The PDK used here is IHP SG13G2 with a modified .lib file: the timing, capacitance and power values were changed, while the .lef, .gds and wire RC files are unchanged. All results below are for the modified .lib, and differ from what the original PDK gives.

==> src/rtl/cory_preset_seq_pkg.sv <==
// Shared types and helpers for the cory_preset_seq sequencer.
package cory_preset_seq_pkg;

  // Sequencer FSM states, 2-bit encoding.
  typedef enum logic [1:0] {
    ST_IDLE = 2'd0,
    ST_LOAD = 2'd1,
    ST_WAIT = 2'd2,
    ST_EMIT = 2'd3
  } st_e;

  // Width of the packed {last, index} event word for an M-bit index.
  function automatic int ev_width(input int m);
    return m + 1;
  endfunction

endpackage

==> src/rtl/cory_preset_seq_if.sv <==
// Bundle of the sequencer's four handshake ports: command (a), preset to the
// counter (b), expiry from the counter (c) and indexed event out (z).
// The master modport is the sequencer's view; slave is its environment.
interface cory_preset_seq_if #(
  parameter int N = 8,
  parameter int M = 4
);
  logic         i_a_v;
  logic [N-1:0] i_a_interval;
  logic [M-1:0] i_a_repeat;
  logic         o_a_r;

  logic         o_b_v;
  logic [N-1:0] o_b_preset;
  logic         i_b_r;

  logic         i_c_v;
  logic         o_c_r;

  logic         o_z_v;
  logic [M-1:0] o_z_index;
  logic         o_z_last;
  logic         i_z_r;

  modport master (
    input  i_a_v, i_a_interval, i_a_repeat, i_b_r, i_c_v, i_z_r,
    output o_a_r, o_b_v, o_b_preset, o_c_r, o_z_v, o_z_index, o_z_last
  );

  modport slave (
    output i_a_v, i_a_interval, i_a_repeat, i_b_r, i_c_v, i_z_r,
    input  o_a_r, o_b_v, o_b_preset, o_c_r, o_z_v, o_z_index, o_z_last
  );
endinterface

==> src/rtl/cory_queue.sv <==
// Optional single-entry output queue. Q==0 is a wire-through; any non-zero Q
// inserts one registered stage that still sustains one transfer per cycle.
module cory_queue #(
  parameter int N = 1,
  parameter int Q = 0
) (
  input  logic         clk,
  input  logic         reset,
  input  logic         in_v,
  input  logic [N-1:0] in_d,
  output logic         in_r,
  output logic         out_v,
  output logic [N-1:0] out_d,
  input  logic         out_r
);

  logic         full_q;
  logic [N-1:0] data_q;

  // Accept into the stage whenever it is empty or draining this cycle.
  // NOTE: sequential state uses non-blocking assignments so every flop samples
  // pre-edge values regardless of block evaluation order.
  always_ff @(posedge clk) begin
    if (reset) begin
      full_q <= 1'b0;
      // NOTE: the data word is reset too so the event port reads 0 after
      // reset; a single register costs nothing, unlike a deep storage array.
      data_q <= '0;
    end else if (in_v && in_r) begin
      full_q <= 1'b1;
      data_q <= in_d;
    end else if (out_r) begin
      full_q <= 1'b0;
    end
  end

  assign in_r  = (Q != 0) ? (!full_q || out_r) : out_r;
  assign out_v = (Q != 0) ? full_q : in_v;
  assign out_d = (Q != 0) ? data_q : in_d;

endmodule

==> src/rtl/cory_preset_seq.sv <==
// Upstream sequencer for cory_counter: one {interval, repeat} command becomes
// R presets of the counter, each followed by an indexed event once it expires.
module cory_preset_seq
  import cory_preset_seq_pkg::*;
#(
  parameter int N  = 8,
  parameter int M  = 4,
  parameter int QZ = 0
) (
  input  logic               clk,
  input  logic               reset,
  cory_preset_seq_if.master  bus
);

  localparam int EW = ev_width(M);

  st_e          st, st_nxt;
  logic [N-1:0] interval_q;
  logic [M-1:0] repeat_q;
  logic [M-1:0] idx_q;

  logic          a_r, b_v, c_r, ev_v, ev_r;
  logic          a_fire, a_take, b_fire, c_fire, ev_fire;
  logic          last;
  logic [EW-1:0] ev_d, q_d;
  logic          q_v;

  // Handshake outputs decode from the state alone; reset forces them low.
  assign a_r  = (st == ST_IDLE) && !reset;
  assign b_v  = (st == ST_LOAD) && !reset;
  assign c_r  = (st == ST_WAIT) && !reset;
  assign ev_v = (st == ST_EMIT) && !reset;

  assign a_fire  = bus.i_a_v && a_r;
  // A zero-repeat command is consumed but starts nothing.
  assign a_take  = a_fire && (bus.i_a_repeat != '0);
  assign b_fire  = b_v && bus.i_b_r;
  assign c_fire  = bus.i_c_v && c_r;
  assign ev_fire = ev_v && ev_r;

  assign last = (idx_q == repeat_q - M'(1));
  assign ev_d = (st == ST_EMIT) ? {last, idx_q} : '0;

  assign bus.o_a_r      = a_r;
  assign bus.o_b_v      = b_v;
  assign bus.o_b_preset = (st == ST_LOAD) ? interval_q : '0;
  assign bus.o_c_r      = c_r;

  // State register.
  always_ff @(posedge clk) begin
    if (reset) st <= ST_IDLE;
    else       st <= st_nxt;
  end

  // Next-state decode: IDLE -> LOAD -> WAIT -> EMIT -> (LOAD | IDLE).
  // NOTE: st_nxt is given a default before the case so no path leaves it
  // unassigned, which would otherwise infer a latch.
  always_comb begin
    st_nxt = st;
    case (st)
      ST_IDLE: if (a_take)  st_nxt = ST_LOAD;
      ST_LOAD: if (b_fire)  st_nxt = ST_WAIT;
      ST_WAIT: if (c_fire)  st_nxt = ST_EMIT;
      ST_EMIT: if (ev_fire) st_nxt = last ? ST_IDLE : ST_LOAD;
      default:              st_nxt = ST_IDLE;
    endcase
  end

  // Command latch and interval index; idx_q never wraps since R <= 2^M-1.
  always_ff @(posedge clk) begin
    if (reset) begin
      interval_q <= '0;
      repeat_q   <= '0;
      idx_q      <= '0;
    end else if (a_take) begin
      interval_q <= bus.i_a_interval;
      repeat_q   <= bus.i_a_repeat;
      idx_q      <= '0;
    end else if (ev_fire && !last) begin
      idx_q <= idx_q + M'(1);
    end
  end

  // Event port, optionally decoupled by one registered stage.
  cory_queue #(
    .N (EW),
    .Q (QZ)
  ) u_ev_q (
    .clk   (clk),
    .reset (reset),
    .in_v  (ev_v),
    .in_d  (ev_d),
    .in_r  (ev_r),
    .out_v (q_v),
    .out_d (q_d),
    .out_r (bus.i_z_r)
  );

  assign bus.o_z_v                    = q_v && !reset;
  assign {bus.o_z_last, bus.o_z_index} = q_d;

endmodule

==> src/flat_wrapper.sv <==
// flat-port wrapper written by rule: the top's interface ports become plain ports
module cory_preset_seq_flat import cory_preset_seq_pkg::*;
#(
  parameter int N  = 8,
  parameter int M  = 4,
  parameter int QZ = 0
)
  (clk, reset, bus_i_a_v, bus_i_a_interval, bus_i_a_repeat, bus_i_b_r, bus_i_c_v, bus_i_z_r, bus_o_a_r, bus_o_b_v, bus_o_b_preset, bus_o_c_r, bus_o_z_v, bus_o_z_index, bus_o_z_last);
  cory_preset_seq_if #(.N(N), .M(M)) bus_i ();
  input  logic clk;
  input  logic reset;
  input wire logic [$bits(bus_i.i_a_v)-1:0] bus_i_a_v;
  input wire logic [$bits(bus_i.i_a_interval)-1:0] bus_i_a_interval;
  input wire logic [$bits(bus_i.i_a_repeat)-1:0] bus_i_a_repeat;
  input wire logic [$bits(bus_i.i_b_r)-1:0] bus_i_b_r;
  input wire logic [$bits(bus_i.i_c_v)-1:0] bus_i_c_v;
  input wire logic [$bits(bus_i.i_z_r)-1:0] bus_i_z_r;
  output wire logic [$bits(bus_i.o_a_r)-1:0] bus_o_a_r;
  output wire logic [$bits(bus_i.o_b_v)-1:0] bus_o_b_v;
  output wire logic [$bits(bus_i.o_b_preset)-1:0] bus_o_b_preset;
  output wire logic [$bits(bus_i.o_c_r)-1:0] bus_o_c_r;
  output wire logic [$bits(bus_i.o_z_v)-1:0] bus_o_z_v;
  output wire logic [$bits(bus_i.o_z_index)-1:0] bus_o_z_index;
  output wire logic [$bits(bus_i.o_z_last)-1:0] bus_o_z_last;
  assign bus_i.i_a_v = bus_i_a_v;
  assign bus_i.i_a_interval = bus_i_a_interval;
  assign bus_i.i_a_repeat = bus_i_a_repeat;
  assign bus_i.i_b_r = bus_i_b_r;
  assign bus_i.i_c_v = bus_i_c_v;
  assign bus_i.i_z_r = bus_i_z_r;
  assign bus_o_a_r = bus_i.o_a_r;
  assign bus_o_b_v = bus_i.o_b_v;
  assign bus_o_b_preset = bus_i.o_b_preset;
  assign bus_o_c_r = bus_i.o_c_r;
  assign bus_o_z_v = bus_i.o_z_v;
  assign bus_o_z_index = bus_i.o_z_index;
  assign bus_o_z_last = bus_i.o_z_last;
  cory_preset_seq #(.N(N), .M(M), .QZ(QZ)) u_core (.clk(clk), .reset(reset), .bus(bus_i));
endmodule
==> config.mk <==
export PLATFORM = ihp-sg13g2
export DESIGN_NAME = cory_preset_seq_flat
export DESIGN_NICKNAME = d
export VERILOG_FILES = /design/src/rtl/cory_preset_seq_pkg.sv /design/src/rtl/cory_preset_seq_if.sv /design/src/rtl/cory_queue.sv /design/src/rtl/cory_preset_seq.sv /design/src/flat_wrapper.sv
export SDC_FILE = /design/constraint.sdc
export NUM_CORES = 1
export LEC_CHECK = 0
export ABC_AREA = 1
export BUFFER_PORTS_ARGS = -buffer_cell sg13g2_buf_2
export CAP_MARGIN = 5
export CELL_PAD_IN_SITES_DETAIL_PLACEMENT = 1
export CELL_PAD_IN_SITES_GLOBAL_PLACEMENT = 2
export CORE_UTILIZATION = 31
export DETAILED_ROUTE_END_ITERATION = 16
export LIB_FILES = /design/modified/sg13g2_stdcell_typ_1p20V_25C.lib
export PLACE_DENSITY_LB_ADDON = 0.12
export RECOVER_POWER = 50
export REMOVE_ABC_BUFFERS = 1
export SETUP_SLACK_MARGIN = 0.5
export SLEW_MARGIN = 20
export SYNTH_ARGS = -nofsm -noshare
export SYNTH_HDL_FRONTEND = slang
export SYNTH_HIERARCHICAL = 1
export SYNTH_SLANG_ARGS = --single-unit
==> constraint.sdc <==
create_clock -name clk -period 1.1 [get_ports clk]
set_input_delay 0.055 -clock clk [delete_from_list [all_inputs] [get_ports clk]]
set_output_delay 0.055 -clock clk [all_outputs]
set_load 0.005 [all_outputs]
==> ihp-sg13g2_excerpts/config.mk <==
# Excerpt of ihp-sg13g2/config.mk
# A value set with ?= is a default, which the design's own settings replace.
export DONT_USE_CELLS += \
sg13g2_lgcp_1 \
sg13g2_sighold \
sg13g2_slgcp_1 \
sg13g2_dfrbp_2
export IO_PLACER_V ?= Metal2
export IO_PLACER_H ?= Metal3
export CORE_MARGIN ?= 17.5
export PLACE_DENSITY ?= 0.65
export MIN_ROUTING_LAYER    ?= Metal2
export MAX_ROUTING_LAYER    ?= Metal5
==> ihp-sg13g2_excerpts/tech.lef <==
# Excerpt of ihp-sg13g2/lef/sg13g2_tech.lef
LAYER Metal2
  TYPE ROUTING ;
  DIRECTION VERTICAL ;
  PITCH 0.48 ;
  WIDTH 0.20 ;
END Metal2
LAYER Metal3
  TYPE ROUTING ;
  DIRECTION HORIZONTAL ;
  PITCH 0.42 ;
  WIDTH 0.20 ;
END Metal3
LAYER Metal4
  TYPE ROUTING ;
  DIRECTION VERTICAL ;
  PITCH 0.48 ;
  WIDTH 0.20 ;
END Metal4
LAYER Metal5
  TYPE ROUTING ;
  DIRECTION HORIZONTAL ;
  PITCH 0.42 ;
  WIDTH 0.20 ;
END Metal5
# Excerpt of ihp-sg13g2/lef/sg13g2_stdcell.lef
SITE CoreSite
  CLASS CORE ;
  SIZE 0.48 BY 3.78 ;
END CoreSite
==> ihp-sg13g2_excerpts/setRC.tcl <==
# Excerpt of ihp-sg13g2/setRC.tcl
# kohm/um and pF/um, for estimates until the routed wires are extracted.
set_layer_rc -layer Metal2 -resistance 2.53519E-03 -capacitance 1.69121E-04
set_layer_rc -layer Metal3 -resistance 1.54329E-03 -capacitance 1.82832E-04
set_layer_rc -layer Metal4 -resistance 6.31424E-04 -capacitance 1.66454E-04
set_layer_rc -layer Metal5 -resistance 6.84051E-04 -capacitance 8.57431E-05
set_wire_rc -signal -resistance 2.07259E-03 -capacitance 1.73072E-04
set_wire_rc -clock -resistance 2.48603E-03 -capacitance 1.44812E-04
==> ihp-sg13g2_excerpts/modified/cells.lib <==
/* modified .lib: these are not the original PDK's values */
/* Excerpt of the modified library that the flow read. It holds, for a selection of cell families,
   the type with the most total area after synthesis (run 1). Some cells of the worst setup path
   after layout (run 1) are included. Delay tables are given for some arcs of that path, cut to the
   rows and columns near its slews and loads. Further tables are examples, with their first few
   index points only. Everything else is left out. */
/* /design/modified/sg13g2_stdcell_typ_1p20V_25C.lib (modified) */
library (sg13g2_stdcell_typ_1p20V_25C) {
  delay_model : table_lookup;
  capacitive_load_unit (1,pf);
  leakage_power_unit : "1pW";
  time_unit : "1ns";
  voltage_unit : "1V";
  nom_voltage : 1.2;
  power_lut_template (POWER_7x7ds1) {
    variable_1 : input_transition_time;
    variable_2 : total_output_net_capacitance;
  }
  lu_table_template (TIMING_DELAY_7x7ds1) {
    variable_1 : input_net_transition;
    variable_2 : total_output_net_capacitance;
  }
  power_lut_template (passive_POWER_7x1ds1) {
    variable_1 : input_transition_time;
  }
  cell (sg13g2_a21oi_1) {
    area : 9.072;
    cell_leakage_power : 208.348;
    pin (Y) {
      direction : "output";
      function : "!((A1*A2)+B1)";
      max_capacitance : 0.3;
      timing () {
        related_pin : "A1";
        timing_sense : negative_unate;
        timing_type : combinational;
        cell_rise (TIMING_DELAY_7x7ds1) {
          index_1 ("0.0186, 0.0966, 0.174");
          index_2 ("0.001, 0.0234, 0.039");
          values ( \
            "0.0379973, 0.144749, 0.217676", \
            "0.0588447, 0.171041, 0.244311", \
            "0.0702566, 0.193146, 0.267349" \
          );
        }
      }
    }
    pin (A1) {
      direction : "input";
      capacitance : 0.00319476;
      rise_capacitance : 0.00316508;
      fall_capacitance : 0.00322444;
    }
    pin (A2) {
      direction : "input";
      capacitance : 0.00323246;
      rise_capacitance : 0.00328157;
      fall_capacitance : 0.00318335;
    }
    pin (B1) {
      direction : "input";
      capacitance : 0.00305099;
      rise_capacitance : 0.00312573;
      fall_capacitance : 0.00297626;
    }
  }
  cell (sg13g2_and2_1) {
    area : 9.072;
    cell_leakage_power : 246.322;
    pin (X) {
      direction : "output";
      function : "(A*B)";
      max_capacitance : 0.3;
      timing () {
        related_pin : "A";
        timing_sense : positive_unate;
        timing_type : combinational;
        cell_rise (TIMING_DELAY_7x7ds1) {
          index_1 ("0.0186, 0.0966, 0.174");
          index_2 ("0.001, 0.0234");
          values ( \
            "0.0430934, 0.0878033", \
            "0.0640167, 0.109359", \
            "0.0777472, 0.123627" \
          );
        }
      }
    }
    pin (A) {
      direction : "input";
      capacitance : 0.0022883;
      rise_capacitance : 0.00228993;
      fall_capacitance : 0.00228667;
    }
    pin (B) {
      direction : "input";
      capacitance : 0.00228251;
      rise_capacitance : 0.00233055;
      fall_capacitance : 0.00223447;
    }
  }
  cell (sg13g2_buf_1) {
    area : 7.2576;
    cell_leakage_power : 179.817;
    pin (X) {
      direction : "output";
      function : "A";
      max_capacitance : 0.3;
    }
    pin (A) {
      direction : "input";
      capacitance : 0.00192388;
      rise_capacitance : 0.00194882;
      fall_capacitance : 0.00189894;
    }
  }
  cell (sg13g2_buf_2) {
    area : 9.072;
    pin (X) {
      direction : "output";
      function : "A";
      max_capacitance : 0.6;
      timing () {
        related_pin : "A";
        timing_sense : positive_unate;
        timing_type : combinational;
        cell_rise (TIMING_DELAY_7x7ds1) {
          index_1 ("0.0186, 0.0966");
          index_2 ("0.001, 0.0468");
          values ( \
            "0.0627965, 0.141346", \
            "0.104729, 0.18449" \
          );
        }
        cell_fall (TIMING_DELAY_7x7ds1) {
          index_1 ("0.0966, 0.174");
          index_2 ("0.0468, 0.078, 0.1296");
          values ( \
            "0.179367, 0.218817, 0.283154", \
            "0.208216, 0.247837, 0.312163" \
          );
        }
      }
    }
    pin (A) {
      direction : "input";
      capacitance : 0.00222637;
      rise_capacitance : 0.00226355;
      fall_capacitance : 0.00218919;
    }
  }
  cell (sg13g2_dfrbpq_1) {
    area : 48.9888;
    cell_leakage_power : 1031.24;
    pin (Q) {
      direction : "output";
      function : "IQ";
      max_capacitance : 0.3;
    }
    pin (CLK) {
      direction : "input";
      capacitance : 0.00296356;
      rise_capacitance : 0.0031772;
      fall_capacitance : 0.0027143;
      internal_power () {
        rise_power (passive_POWER_7x1ds1) {
          index_1 ("0.0186, 0.0966");
          values ( \
            "0.0110468, 0.0106605" \
          );
        }
      }
    }
    pin (D) {
      direction : "input";
      capacitance : 0.00151899;
      rise_capacitance : 0.0015082;
      fall_capacitance : 0.0015298;
    }
    pin (RESET_B) {
      direction : "input";
      capacitance : 0.00544273;
      rise_capacitance : 0.00545335;
      fall_capacitance : 0.00543387;
    }
    ff (IQ,IQN) {
      clear : "RESET_B'";
      clocked_on : "CLK";
      next_state : "D";
    }
  }
  cell (sg13g2_dfrbpq_2) {
    area : 50.8032;
    pin (Q) {
      direction : "output";
      function : "IQ";
      max_capacitance : 0.6;
      timing () {
        related_pin : "CLK";
        timing_sense : non_unate;
        timing_type : rising_edge;
        cell_rise (TIMING_DELAY_7x7ds1) {
          index_1 ("0.0186, 0.0966, 0.174");
          index_2 ("0.001, 0.0468");
          values ( \
            "0.155755, 0.222498", \
            "0.190676, 0.25741", \
            "0.214565, 0.281284" \
          );
        }
      }
    }
    pin (CLK) {
      direction : "input";
      capacitance : 0.00297359;
      rise_capacitance : 0.0031876;
      fall_capacitance : 0.00272391;
    }
    pin (D) {
      direction : "input";
      capacitance : 0.00152291;
      rise_capacitance : 0.00151226;
      fall_capacitance : 0.00153357;
    }
    pin (RESET_B) {
      direction : "input";
      capacitance : 0.00548987;
      rise_capacitance : 0.00550096;
      fall_capacitance : 0.00548064;
    }
    ff (IQ,IQN) {
      clear : "RESET_B'";
      clocked_on : "CLK";
      next_state : "D";
    }
  }
  cell (sg13g2_inv_1) {
    area : 5.4432;
    cell_leakage_power : 78.754;
    pin (Y) {
      direction : "output";
      function : "!(A)";
      max_capacitance : 0.3;
      timing () {
        related_pin : "A";
        timing_sense : negative_unate;
        timing_type : combinational;
        cell_rise (TIMING_DELAY_7x7ds1) {
          index_1 ("0.0186, 0.0966, 0.174");
          index_2 ("0.001, 0.0234, 0.039");
          values ( \
            "0.0230325, 0.0950845, 0.143513", \
            "0.0446134, 0.142664, 0.193023", \
            "0.0553944, 0.180354, 0.236585" \
          );
        }
      }
    }
    pin (A) {
      direction : "input";
      capacitance : 0.0030395;
      rise_capacitance : 0.00309435;
      fall_capacitance : 0.00298465;
    }
  }
  cell (sg13g2_nand2_1) {
    area : 7.2576;
    cell_leakage_power : 90.9951;
    pin (Y) {
      direction : "output";
      function : "!(A*B)";
      max_capacitance : 0.3;
      timing () {
        related_pin : "A";
        timing_sense : negative_unate;
        timing_type : combinational;
        cell_fall (TIMING_DELAY_7x7ds1) {
          index_1 ("0.0186, 0.0966");
          index_2 ("0.001, 0.0234");
          values ( \
            "0.0346717, 0.142763", \
            "0.0608709, 0.190439" \
          );
        }
      }
      internal_power () {
        related_pin : "B";
        rise_power (POWER_7x7ds1) {
          index_1 ("0.0186, 0.0966, 0.174");
          index_2 ("0.001, 0.0234, 0.039");
          values ( \
            "0.00143861, 0.00154742, 0.00152922", \
            "0.00132611, 0.00144703, 0.00145086", \
            "0.0014119, 0.00140155, 0.00142892" \
          );
        }
      }
    }
    pin (A) {
      direction : "input";
      capacitance : 0.00225103;
      rise_capacitance : 0.00228356;
      fall_capacitance : 0.00221849;
    }
    pin (B) {
      direction : "input";
      capacitance : 0.00232293;
      rise_capacitance : 0.0024149;
      fall_capacitance : 0.00223096;
    }
  }
  cell (sg13g2_nor2_1) {
    area : 7.2576;
    cell_leakage_power : 103.654;
    pin (Y) {
      direction : "output";
      function : "!(A+B)";
      max_capacitance : 0.3;
      internal_power () {
        related_pin : "B";
        rise_power (POWER_7x7ds1) {
          index_1 ("0.0186, 0.0966");
          index_2 ("0.001, 0.0234");
          values ( \
            "0.00227585, 0.00270153", \
            "0.00219086, 0.00244346" \
          );
        }
      }
    }
    pin (A) {
      direction : "input";
      capacitance : 0.00270621;
      rise_capacitance : 0.00268084;
      fall_capacitance : 0.00273157;
    }
    pin (B) {
      direction : "input";
      capacitance : 0.00259796;
      rise_capacitance : 0.00266357;
      fall_capacitance : 0.00253235;
    }
  }
  cell (sg13g2_nor2_2) {
    area : 10.8864;
    pin (Y) {
      direction : "output";
      function : "!(A+B)";
      max_capacitance : 0.3;
      timing () {
        related_pin : "B";
        timing_sense : negative_unate;
        timing_type : combinational;
        cell_rise (TIMING_DELAY_7x7ds1) {
          index_1 ("0.0186, 0.0966, 0.174, 0.3294");
          index_2 ("0.001, 0.0234, 0.039");
          values ( \
            "0.0282654, 0.0903787, 0.131927", \
            "0.0469423, 0.12125, 0.163732", \
            "0.0565529, 0.147068, 0.193307", \
            "0.0698811, 0.186547, 0.242685" \
          );
        }
      }
    }
    pin (A) {
      direction : "input";
      capacitance : 0.00516495;
      rise_capacitance : 0.00512426;
      fall_capacitance : 0.00520565;
    }
    pin (B) {
      direction : "input";
      capacitance : 0.00498784;
      rise_capacitance : 0.0051185;
      fall_capacitance : 0.00485718;
    }
  }
  cell (sg13g2_o21ai_1) {
    area : 9.072;
    cell_leakage_power : 240.616;
    pin (Y) {
      direction : "output";
      function : "!((A1+A2)*B1)";
      max_capacitance : 0.3;
      timing () {
        related_pin : "A1";
        timing_sense : negative_unate;
        timing_type : combinational;
        cell_rise (TIMING_DELAY_7x7ds1) {
          index_1 ("0.0186, 0.0966, 0.174");
          index_2 ("0.001, 0.0234");
          values ( \
            "0.0588205, 0.196792", \
            "0.0839065, 0.225308", \
            "0.100218, 0.249713" \
          );
        }
      }
    }
    pin (A1) {
      direction : "input";
      capacitance : 0.00259609;
      rise_capacitance : 0.00266742;
      fall_capacitance : 0.00252477;
    }
    pin (A2) {
      direction : "input";
      capacitance : 0.00257226;
      rise_capacitance : 0.00271621;
      fall_capacitance : 0.00242832;
    }
    pin (B1) {
      direction : "input";
      capacitance : 0.00247142;
      rise_capacitance : 0.00254071;
      fall_capacitance : 0.00240212;
    }
  }
  cell (sg13g2_tiehi) {
    area : 7.2576;
    cell_leakage_power : 77.2279;
    pin (L_HI) {
      direction : "output";
      function : "1";
    }
  }
  cell (sg13g2_xnor2_1) {
    area : 14.5152;
    cell_leakage_power : 292.15;
    pin (Y) {
      direction : "output";
      function : "!(A^B)";
      max_capacitance : 0.3;
      timing () {
        related_pin : "A";
        timing_sense : non_unate;
        timing_type : combinational;
        cell_rise (TIMING_DELAY_7x7ds1) {
          index_1 ("0.0186, 0.0966, 0.174");
          index_2 ("0.001, 0.0234, 0.039");
          values ( \
            "0.0489565, 0.167773, 0.248712", \
            "0.073744, 0.196725, 0.277991", \
            "0.0891425, 0.22173, 0.303699" \
          );
        }
      }
    }
    pin (A) {
      direction : "input";
      capacitance : 0.0047223;
      rise_capacitance : 0.00475018;
      fall_capacitance : 0.00469442;
    }
    pin (B) {
      direction : "input";
      capacitance : 0.00427418;
      rise_capacitance : 0.00429207;
      fall_capacitance : 0.00425629;
    }
  }
}
The following results are with the modified .lib, not the original.
Use of the excerpt's cells after synthesis (run 1) --
Cells by type:
- dfrbpq_1 | count 18, area of all instances 881.8 um2
- nor2_1 | count 31, area of all instances 225.0 um2
- nand2_1 | count 21, area of all instances 152.4 um2
- o21ai_1 | count 14, area of all instances 127.0 um2
- xnor2_1 | count 7, area of all instances 101.6 um2
- inv_1 | count 17, area of all instances 92.5 um2
- buf_1 | count 8, area of all instances 58.1 um2
- and2_1 | count 6, area of all instances 54.4 um2
- nor2_2 | count 3, area of all instances 32.7 um2
- a21oi_1 | count 2, area of all instances 18.1 um2
- buf_2 | count 1, area of all instances 9.1 um2
- tiehi | count 1, area of all instances 7.3 um2
- other types (10) | count 26, area of all instances 295.7 um2
- total | count 155, area of all instances 2055.7 um2

Slew, load and delay along the final worst setup path (run 1) --
With extracted wires. A load is pins plus wire; the timer also models wire resistance, so a delay can differ from the table's value at that load.
Start of the path: kind register to output, clock arrival at the launching flip-flop 0.2040 ns
Arc by arc:
- dfrbpq_2 | pins CLK->Q, transitions rise->rise, input wire delay 0.0000 ns, input transition 0.0433 ns, fanout 5, output load 0.0242 pF, cell delay 0.2005 ns, arrival at the output 0.4044 ns
- buf_2 | pins A->X, transitions rise->rise, input wire delay 0.0002 ns, input transition 0.0565 ns, fanout 1, output load 0.0036 pF, cell delay 0.0876 ns, arrival at the output 0.4922 ns
- nand2_1 | pins A->Y, transitions rise->fall, input wire delay 0.0000 ns, input transition 0.0240 ns, fanout 2, output load 0.0136 pF, cell delay 0.0980 ns, arrival at the output 0.5902 ns
- buf_2 | pins A->X, transitions fall->fall, input wire delay 0.0001 ns, input transition 0.1006 ns, fanout 8, output load 0.0544 pF, cell delay 0.1896 ns, arrival at the output 0.7799 ns
- nor2_2 | pins B->Y, transitions fall->rise, input wire delay 0.0008 ns, input transition 0.1037 ns, fanout 1, output load 0.0044 pF, cell delay 0.0593 ns, arrival at the output 0.8401 ns
- buf_2 | pins A->X, transitions rise->rise, input wire delay 0.0000 ns, input transition 0.0465 ns, fanout 1, output load 0.0078 pF, cell delay 0.0895 ns, arrival at the output 0.9296 ns
At the end point: data arrival time 0.9297 ns, required time 1.0450 ns, setup slack 0.1153 ns

The following results are with the modified .lib, not the original.
==> results.txt, run 1 <==
core area: 0.00644 mm^2
Critical Path RT: 1.04 ns
CP cell instances: buf_2, nand2_1, buf_2, nor2_2, buf_2
Mean Syn Cell Area: 13.3 um^2
VDD IR max: 0.00647 V
design area: 0.00306 mm^2
vias in the first global route: 1254
Cell Area, Synth: 0.00206 mm^2
placed insts: 199
vias post-DR: 1117
yosys warns: 5
clk buf depth: 2
Die X-Extent: 116 um
Initial Util: 0.319
#FFs+latches synth: 18
Port Buffers: 34
Area growth syn-to-layout: 48.8%
DRT Wirelength: 5010 um
DR vias/cell: 4.56
Avg WL per Cell: 20.4 um
# IOs: 35
H-tree levels: 2
Slew Limit Fails: 0
worst hold path type: input pin to register
Tot Pwr: 2.25 mW
Die Area: 0.0136 mm^2
largest net degree at the start of global routing: 9
Relative slew margins: 0.946
cell leakage power: 280 nW
Post-Route Skew: 0.00469 ns
slowest CP cell: dfrbpq_2
Pwr per Cell Area: 735 mW/mm^2
Die Y-Extent: 116 um
status: finished, final reports clean
Crit. End Element: primary output
initial antenna violation count: 0
Setup WS pre-CTS: 0.104 ns
max-fanout violation count: 0
filler instances: 496
Final nets: 263
Clock transition at path regs: 0.05 ns
Ant. Diodes: 0
TNS Setup: 0 ns
post-route core utilization: 0.475
DR iter-0 viols: 28
Startpoint Class: register
TritonCTS clock tree: done
crit path kind: register to primary output
Tmin final: 0.985 ns
most used cell, CP: buf_2
max_cap viols: 0
clock sink count: 18
Setup violations, final: 0
grt total ovfl: 0
Worst Max-Slew Pin Slew: 0.136 ns
share of cells above drive strength 1: 0.412
TritonCTS Buffers: 5
Post-Synthesis Cells: 155
Placement Cell Area: 0.00240 mm^2
Cell Rows: 21
first-pass GRT wire length: 7770 um
Seq/Total Area, Yosys: 0.429
crit path DAT: 0.93 ns
fin crit share: 0.895
Critical Path Max Stage Delay: 0.20 ns
gpl congestion: 0.489
final worst-path setup slack: 0.115 ns
Hold Violations, Final: 0
first-pass detailed-route iteration total: 4
final instance count without filler cells: 245
# DRC: 0
Max Clock Freq: 1020 MHz
post-synth cell types: 22
dpl hpwl: 3500 um
CP Max Fanout: 8
RSZ-0062 raised after global routing: true
# Taps: 0
Worst-Skew Late Latency: 0.21 ns
CTS root buf: buf_4
Overall Global Routing Usage: 0.0523
Final ANT Viol Nets: 0
worst hold slack: 0.00874 ns
## worst max-delay path, delay by kind of cell, from the launching register on
| family | cells | cell delay (ns) |
|---|---|---|
| simple gates | 2 | 0.16 |
| flops | 1 | 0.20 |
| buf+inv | 3 | 0.37 |
## layout make-up
| type | instances | area (um^2) | share of cell area |
|---|---|---|---|
| multi-input combinational | 103 | 1050 | 0.345 |
| tie | 18 | 131 | 0.0427 |
| sequential | 18 | 894 | 0.292 |
| clock inverter | 2 | 10.9 | 0.00356 |
| inverter | 22 | 136 | 0.0445 |
| clock buffer | 5 | 72.6 | 0.0237 |
| timing repair buffer | 77 | 760 | 0.249 |
## layer usage
metal | vias up | track usage | routed length [um]
Metal4 | 0 | 0 | 2
Metal2 | 475 | 0.146 | 3150
Metal5 | - | 0 | 0
Metal1 | 640 | - | -
Metal3 | 2 | 0.0731 | 1850
## synth_stat cells
master / number / area [um^2]
a21o_1: 1 / 12.7
a21oi_1: 2 / 18.1
a21oi_2: 1 / 14.5
and2_1: 6 / 54.4
and3_1: 2 / 25.4
buf_1: 8 / 58.1
buf_2: 1 / 9.07
buf_8: 2 / 47.2
dfrbpq_1: 18 / 882
inv_1: 17 / 92.5
inv_2: 4 / 29.0
inv_4: 1 / 10.9
nand2_1: 21 / 152
nand2_2: 2 / 21.8
nor2_1: 31 / 225
nor2_2: 3 / 32.7
nor2b_1: 6 / 54.4
nor3_1: 4 / 36.3
o21ai_1: 14 / 127
tiehi: 1 / 7.26
xnor2_1: 7 / 102
xor2_1: 3 / 43.5
## logic make-up after synthesis
group                     count (synthesis)  share of synthesized area
other                                     1                    0.00353
xor gates and xnor gates                 10                     0.0706
buffers and inverters                    33                      0.120
and+or+nand+nor                          75                      0.293
DFF                                      18                      0.429
AOI/OAI and AO/OA                        18                     0.0838
## report_power, final
part	switching (mW)	internal, mW
clock network	0.154	0.157
logic	0.417	0.433
registers	0.0474	1.04
total	0.619	1.63
## sequential cells by signal (all words and copies together) (netlist names)
register	flops
u_core/st	2
u_core/interval_q	8
u_core/repeat_q	4
u_core/idx_q	4
## what timing repair did
item                       in CTS  in global routing
pin swaps                      14                 11
hold buffers                    1                  0
setup buffers                  29                  9
setup endpoints to repair      35                 35
gates resized for setup        51                 21
hold endpoints to repair        1                  0
## path summary, 6_finish.rpt
| path | to | startpoint | slack, ns | depth (start not counted) |
|---|---|---|---|---|
| setup reg to reg | u_core/interval_q[2] | u_core/st[0] | 0.12 | 9 |
| setup / recovery | bus_o_b_preset[5] | u_core/st[0] | 0.12 | 5 |
| hold / removal | u_core/interval_q[3] | bus_i_a_interval[3] | 0.009 | 3 |
| hold reg to reg | u_core/repeat_q[3] | u_core/repeat_q[3] | 0.29 | 2 |
## layout by cell type, fill, tap and decap left out, types with 2 or more instances in the layout
| master | n |
|---|---|
| tiehi | 18 |
| nor2_2 | 29 |
| xor2_1 | 3 |
| dfrbpq_2 | 7 |
| buf_2 | 34 |
| buf_1 | 34 |
| dfrbpq_1 | 11 |
| nor2b_1 | 4 |
| and3_1 | 2 |
| inv_2 | 3 |
| and2_1 | 5 |
| nand2_1 | 16 |
| a21oi_2 | 2 |
| xnor2_1 | 7 |
| nand2_2 | 7 |
| buf_8 | 8 |
| buf_4 | 5 |
| nor2_1 | 5 |
| nor2b_2 | 2 |
| inv_1 | 19 |
| o21ai_1 | 14 |
| inv_4 | 2 |
| nor3_1 | 3 |
Power figures use the tool's default switching activity.
==> run 2: changes to the inputs <==
--- a/config.mk
+++ b/config.mk
@@ -7,7 +7,7 @@
 export LEC_CHECK = 0
 export ABC_AREA = 1
 export BUFFER_PORTS_ARGS = -buffer_cell sg13g2_buf_2
-export CAP_MARGIN = 5
+export CAP_MARGIN = 20
 export CELL_PAD_IN_SITES_DETAIL_PLACEMENT = 1
 export CELL_PAD_IN_SITES_GLOBAL_PLACEMENT = 2
 export CORE_UTILIZATION = 31
@@ -15,7 +15,6 @@
 export LIB_FILES = /design/modified/sg13g2_stdcell_typ_1p20V_25C.lib
 export PLACE_DENSITY_LB_ADDON = 0.12
 export RECOVER_POWER = 50
-export REMOVE_ABC_BUFFERS = 1
 export SETUP_SLACK_MARGIN = 0.5
 export SLEW_MARGIN = 20
 export SYNTH_ARGS = -nofsm -noshare
The following results are with the modified .lib, not the original.
==> results.txt, run 2 (synthesis results as in run 1) <==
dpl hpwl: 3410 um
worst hold path type: input pin to register
CP Max Fanout: 5
VDD IR max: 0.00414 V
Max Clock Freq: 1030 MHz
clock sink count: 18
Ant. Diodes: 0
Worst Max-Slew Pin Slew: 0.169 ns
Overall Global Routing Usage: 0.0485
Die Area: 0.0136 mm^2
Port Buffers: 34
Final ANT Viol Nets: 0
Slew Limit Fails: 0
# DRC: 0
first-pass detailed-route iteration total: 4
most frequent cells in the layout: 33 x buf_2, 28 x buf_1, 21 x nor2_2, 19 x inv_1, 18 x tiehi
combinational group share of total power: 0.351
DR iter-0 viols: 30
final worst-path setup slack: 0.131 ns
gpl congestion: 0.499
Clock power frac: 0.146
largest net degree at the start of global routing: 9
Initial Util: 0.319
Relative slew margins: 0.932
Critical Path RT: 1.20 ns
Tmin final: 0.969 ns
core area: 0.00644 mm^2
RSZ-0062 raised after global routing: true
Die Y-Extent: 116 um
max-fanout violation count: 0
clk buf depth: 2
Top reg by flops: u_core/interval_q
vias in the first global route: 1124
Flop pwr share: 0.503
grt total ovfl: 0
Cell Rows: 21
# IOs: 35
Regs by FF count: u_core/interval_q: 8 flops, u_core/idx_q: 4 flops, u_core/repeat_q: 4 flops
status: finished, final reports clean
Startpoint Class: register
DR vias/cell: 4.53
Worst-Skew Late Latency: 0.21 ns
Crit. End Element: register
DRT Wirelength: 4540 um
Die X-Extent: 116 um
fin crit share: 0.881
share of cells above drive strength 1: 0.371
TritonCTS Buffers: 5
cell leakage power: 287 nW
switching portion of total power: 0.272
H-tree levels: 2
Avg WL per Cell: 19.2 um
Clock transition at path regs: 0.05 ns
P_sw: 0.588 mW
Hold Violations, Final: 0
CTS root buf: buf_4
Post-Route Skew: 0.00143 ns
Area growth syn-to-layout: 43.5%
# Taps: 0
Final nets: 255
most common cell after layout, fill and taps aside: buf_2
Setup WS pre-CTS: 0.161 ns
crit path DAT: 1.07 ns
TritonCTS clock tree: done
Internal: 1.57 mW
reg-to-reg slack, setup: 0.13 ns
max reg flops: 8
Pwr per Cell Area: 733 mW/mm^2
TNS Setup: 0 ns
first-pass GRT wire length: 7300 um
max_cap viols: 0
post-route core utilization: 0.458
Setup violations, final: 0
crit path kind: register to register
vias post-DR: 1073
initial antenna violation count: 0
run 2: worst paths after layout:
kind	depth (start not counted)	to	from
max	8	u_core/repeat_q[0]	u_core/st[1]
min	3	u_core/interval_q[4]	bus_i_a_interval[4]
max reg2reg	8	u_core/repeat_q[0]	u_core/st[1]
min reg2reg	2	u_core/repeat_q[3]	u_core/repeat_q[3]
run 2: routing by layer:
metal	share of wire	track usage	wire [um]	vias to the layer above
Metal1	-	-	-	623
Metal2	0.60	0.134	2700	448
Metal3	0.40	0.0692	1830	2
Metal4	0.0011	0	5	0
Metal5	0	0	0	-
run 2: worst max-delay path, stage by stage, from the launching register on:
cell      delay (ns)
dfrbpq_1        0.21
nor2_1          0.09
and3_1          0.09
nand2_2         0.09
inv_4           0.06
nor2_2          0.03
inv_1           0.10
buf_1           0.13
o21ai_1         0.05
run 2: cell type report:
type                            count  area [um^2]
Inverter                           22          143
Timing Repair Buffer               69          677
Fill cell                         502         3490
Tie cell                           18          131
Clock buffer                        5         72.6
Sequential cell                    18          891
Clock inverter                      2         10.9
Multi-Input combinational cell    103         1030
run 2: repair_timing:
| action | CTS | global route |
|---|---|---|
| endpoints found under the setup margin | 35 | 35 |
| resized for setup | 38 | 14 |
| endpoints found under the hold margin | 0 | 2 |
| hold buffers | 0 | 2 |
| setup buffers | 18 | 10 |
| pin swaps | 10 | 6 |
| gates cloned | 0 | 0 |
run 2: power by group through the flow:
stage               logic, mW  registers, mW  clock network [mW]
finish                  0.758           1.09               0.316
global route            0.852           1.09               0.362
CTS                     0.669           1.09               0.331
detailed placement      0.446           1.09                   0
global placement        0.438           1.09                   0
floorplan               0.312           1.08                   0
run 2: per-stage QoR:
step                      power, mW  cell area (um^2)  instances  hold slack, ns
after floorplan                1.39              2200        172           0.149
after global placement         1.53              2430        200           0.223
after detailed placement       1.54              2430        200           0.230
after CTS                      2.09              2850        225         0.00160
after global routing           2.31              2950        237       -0.000265
final                          2.16              2950        237         0.00765
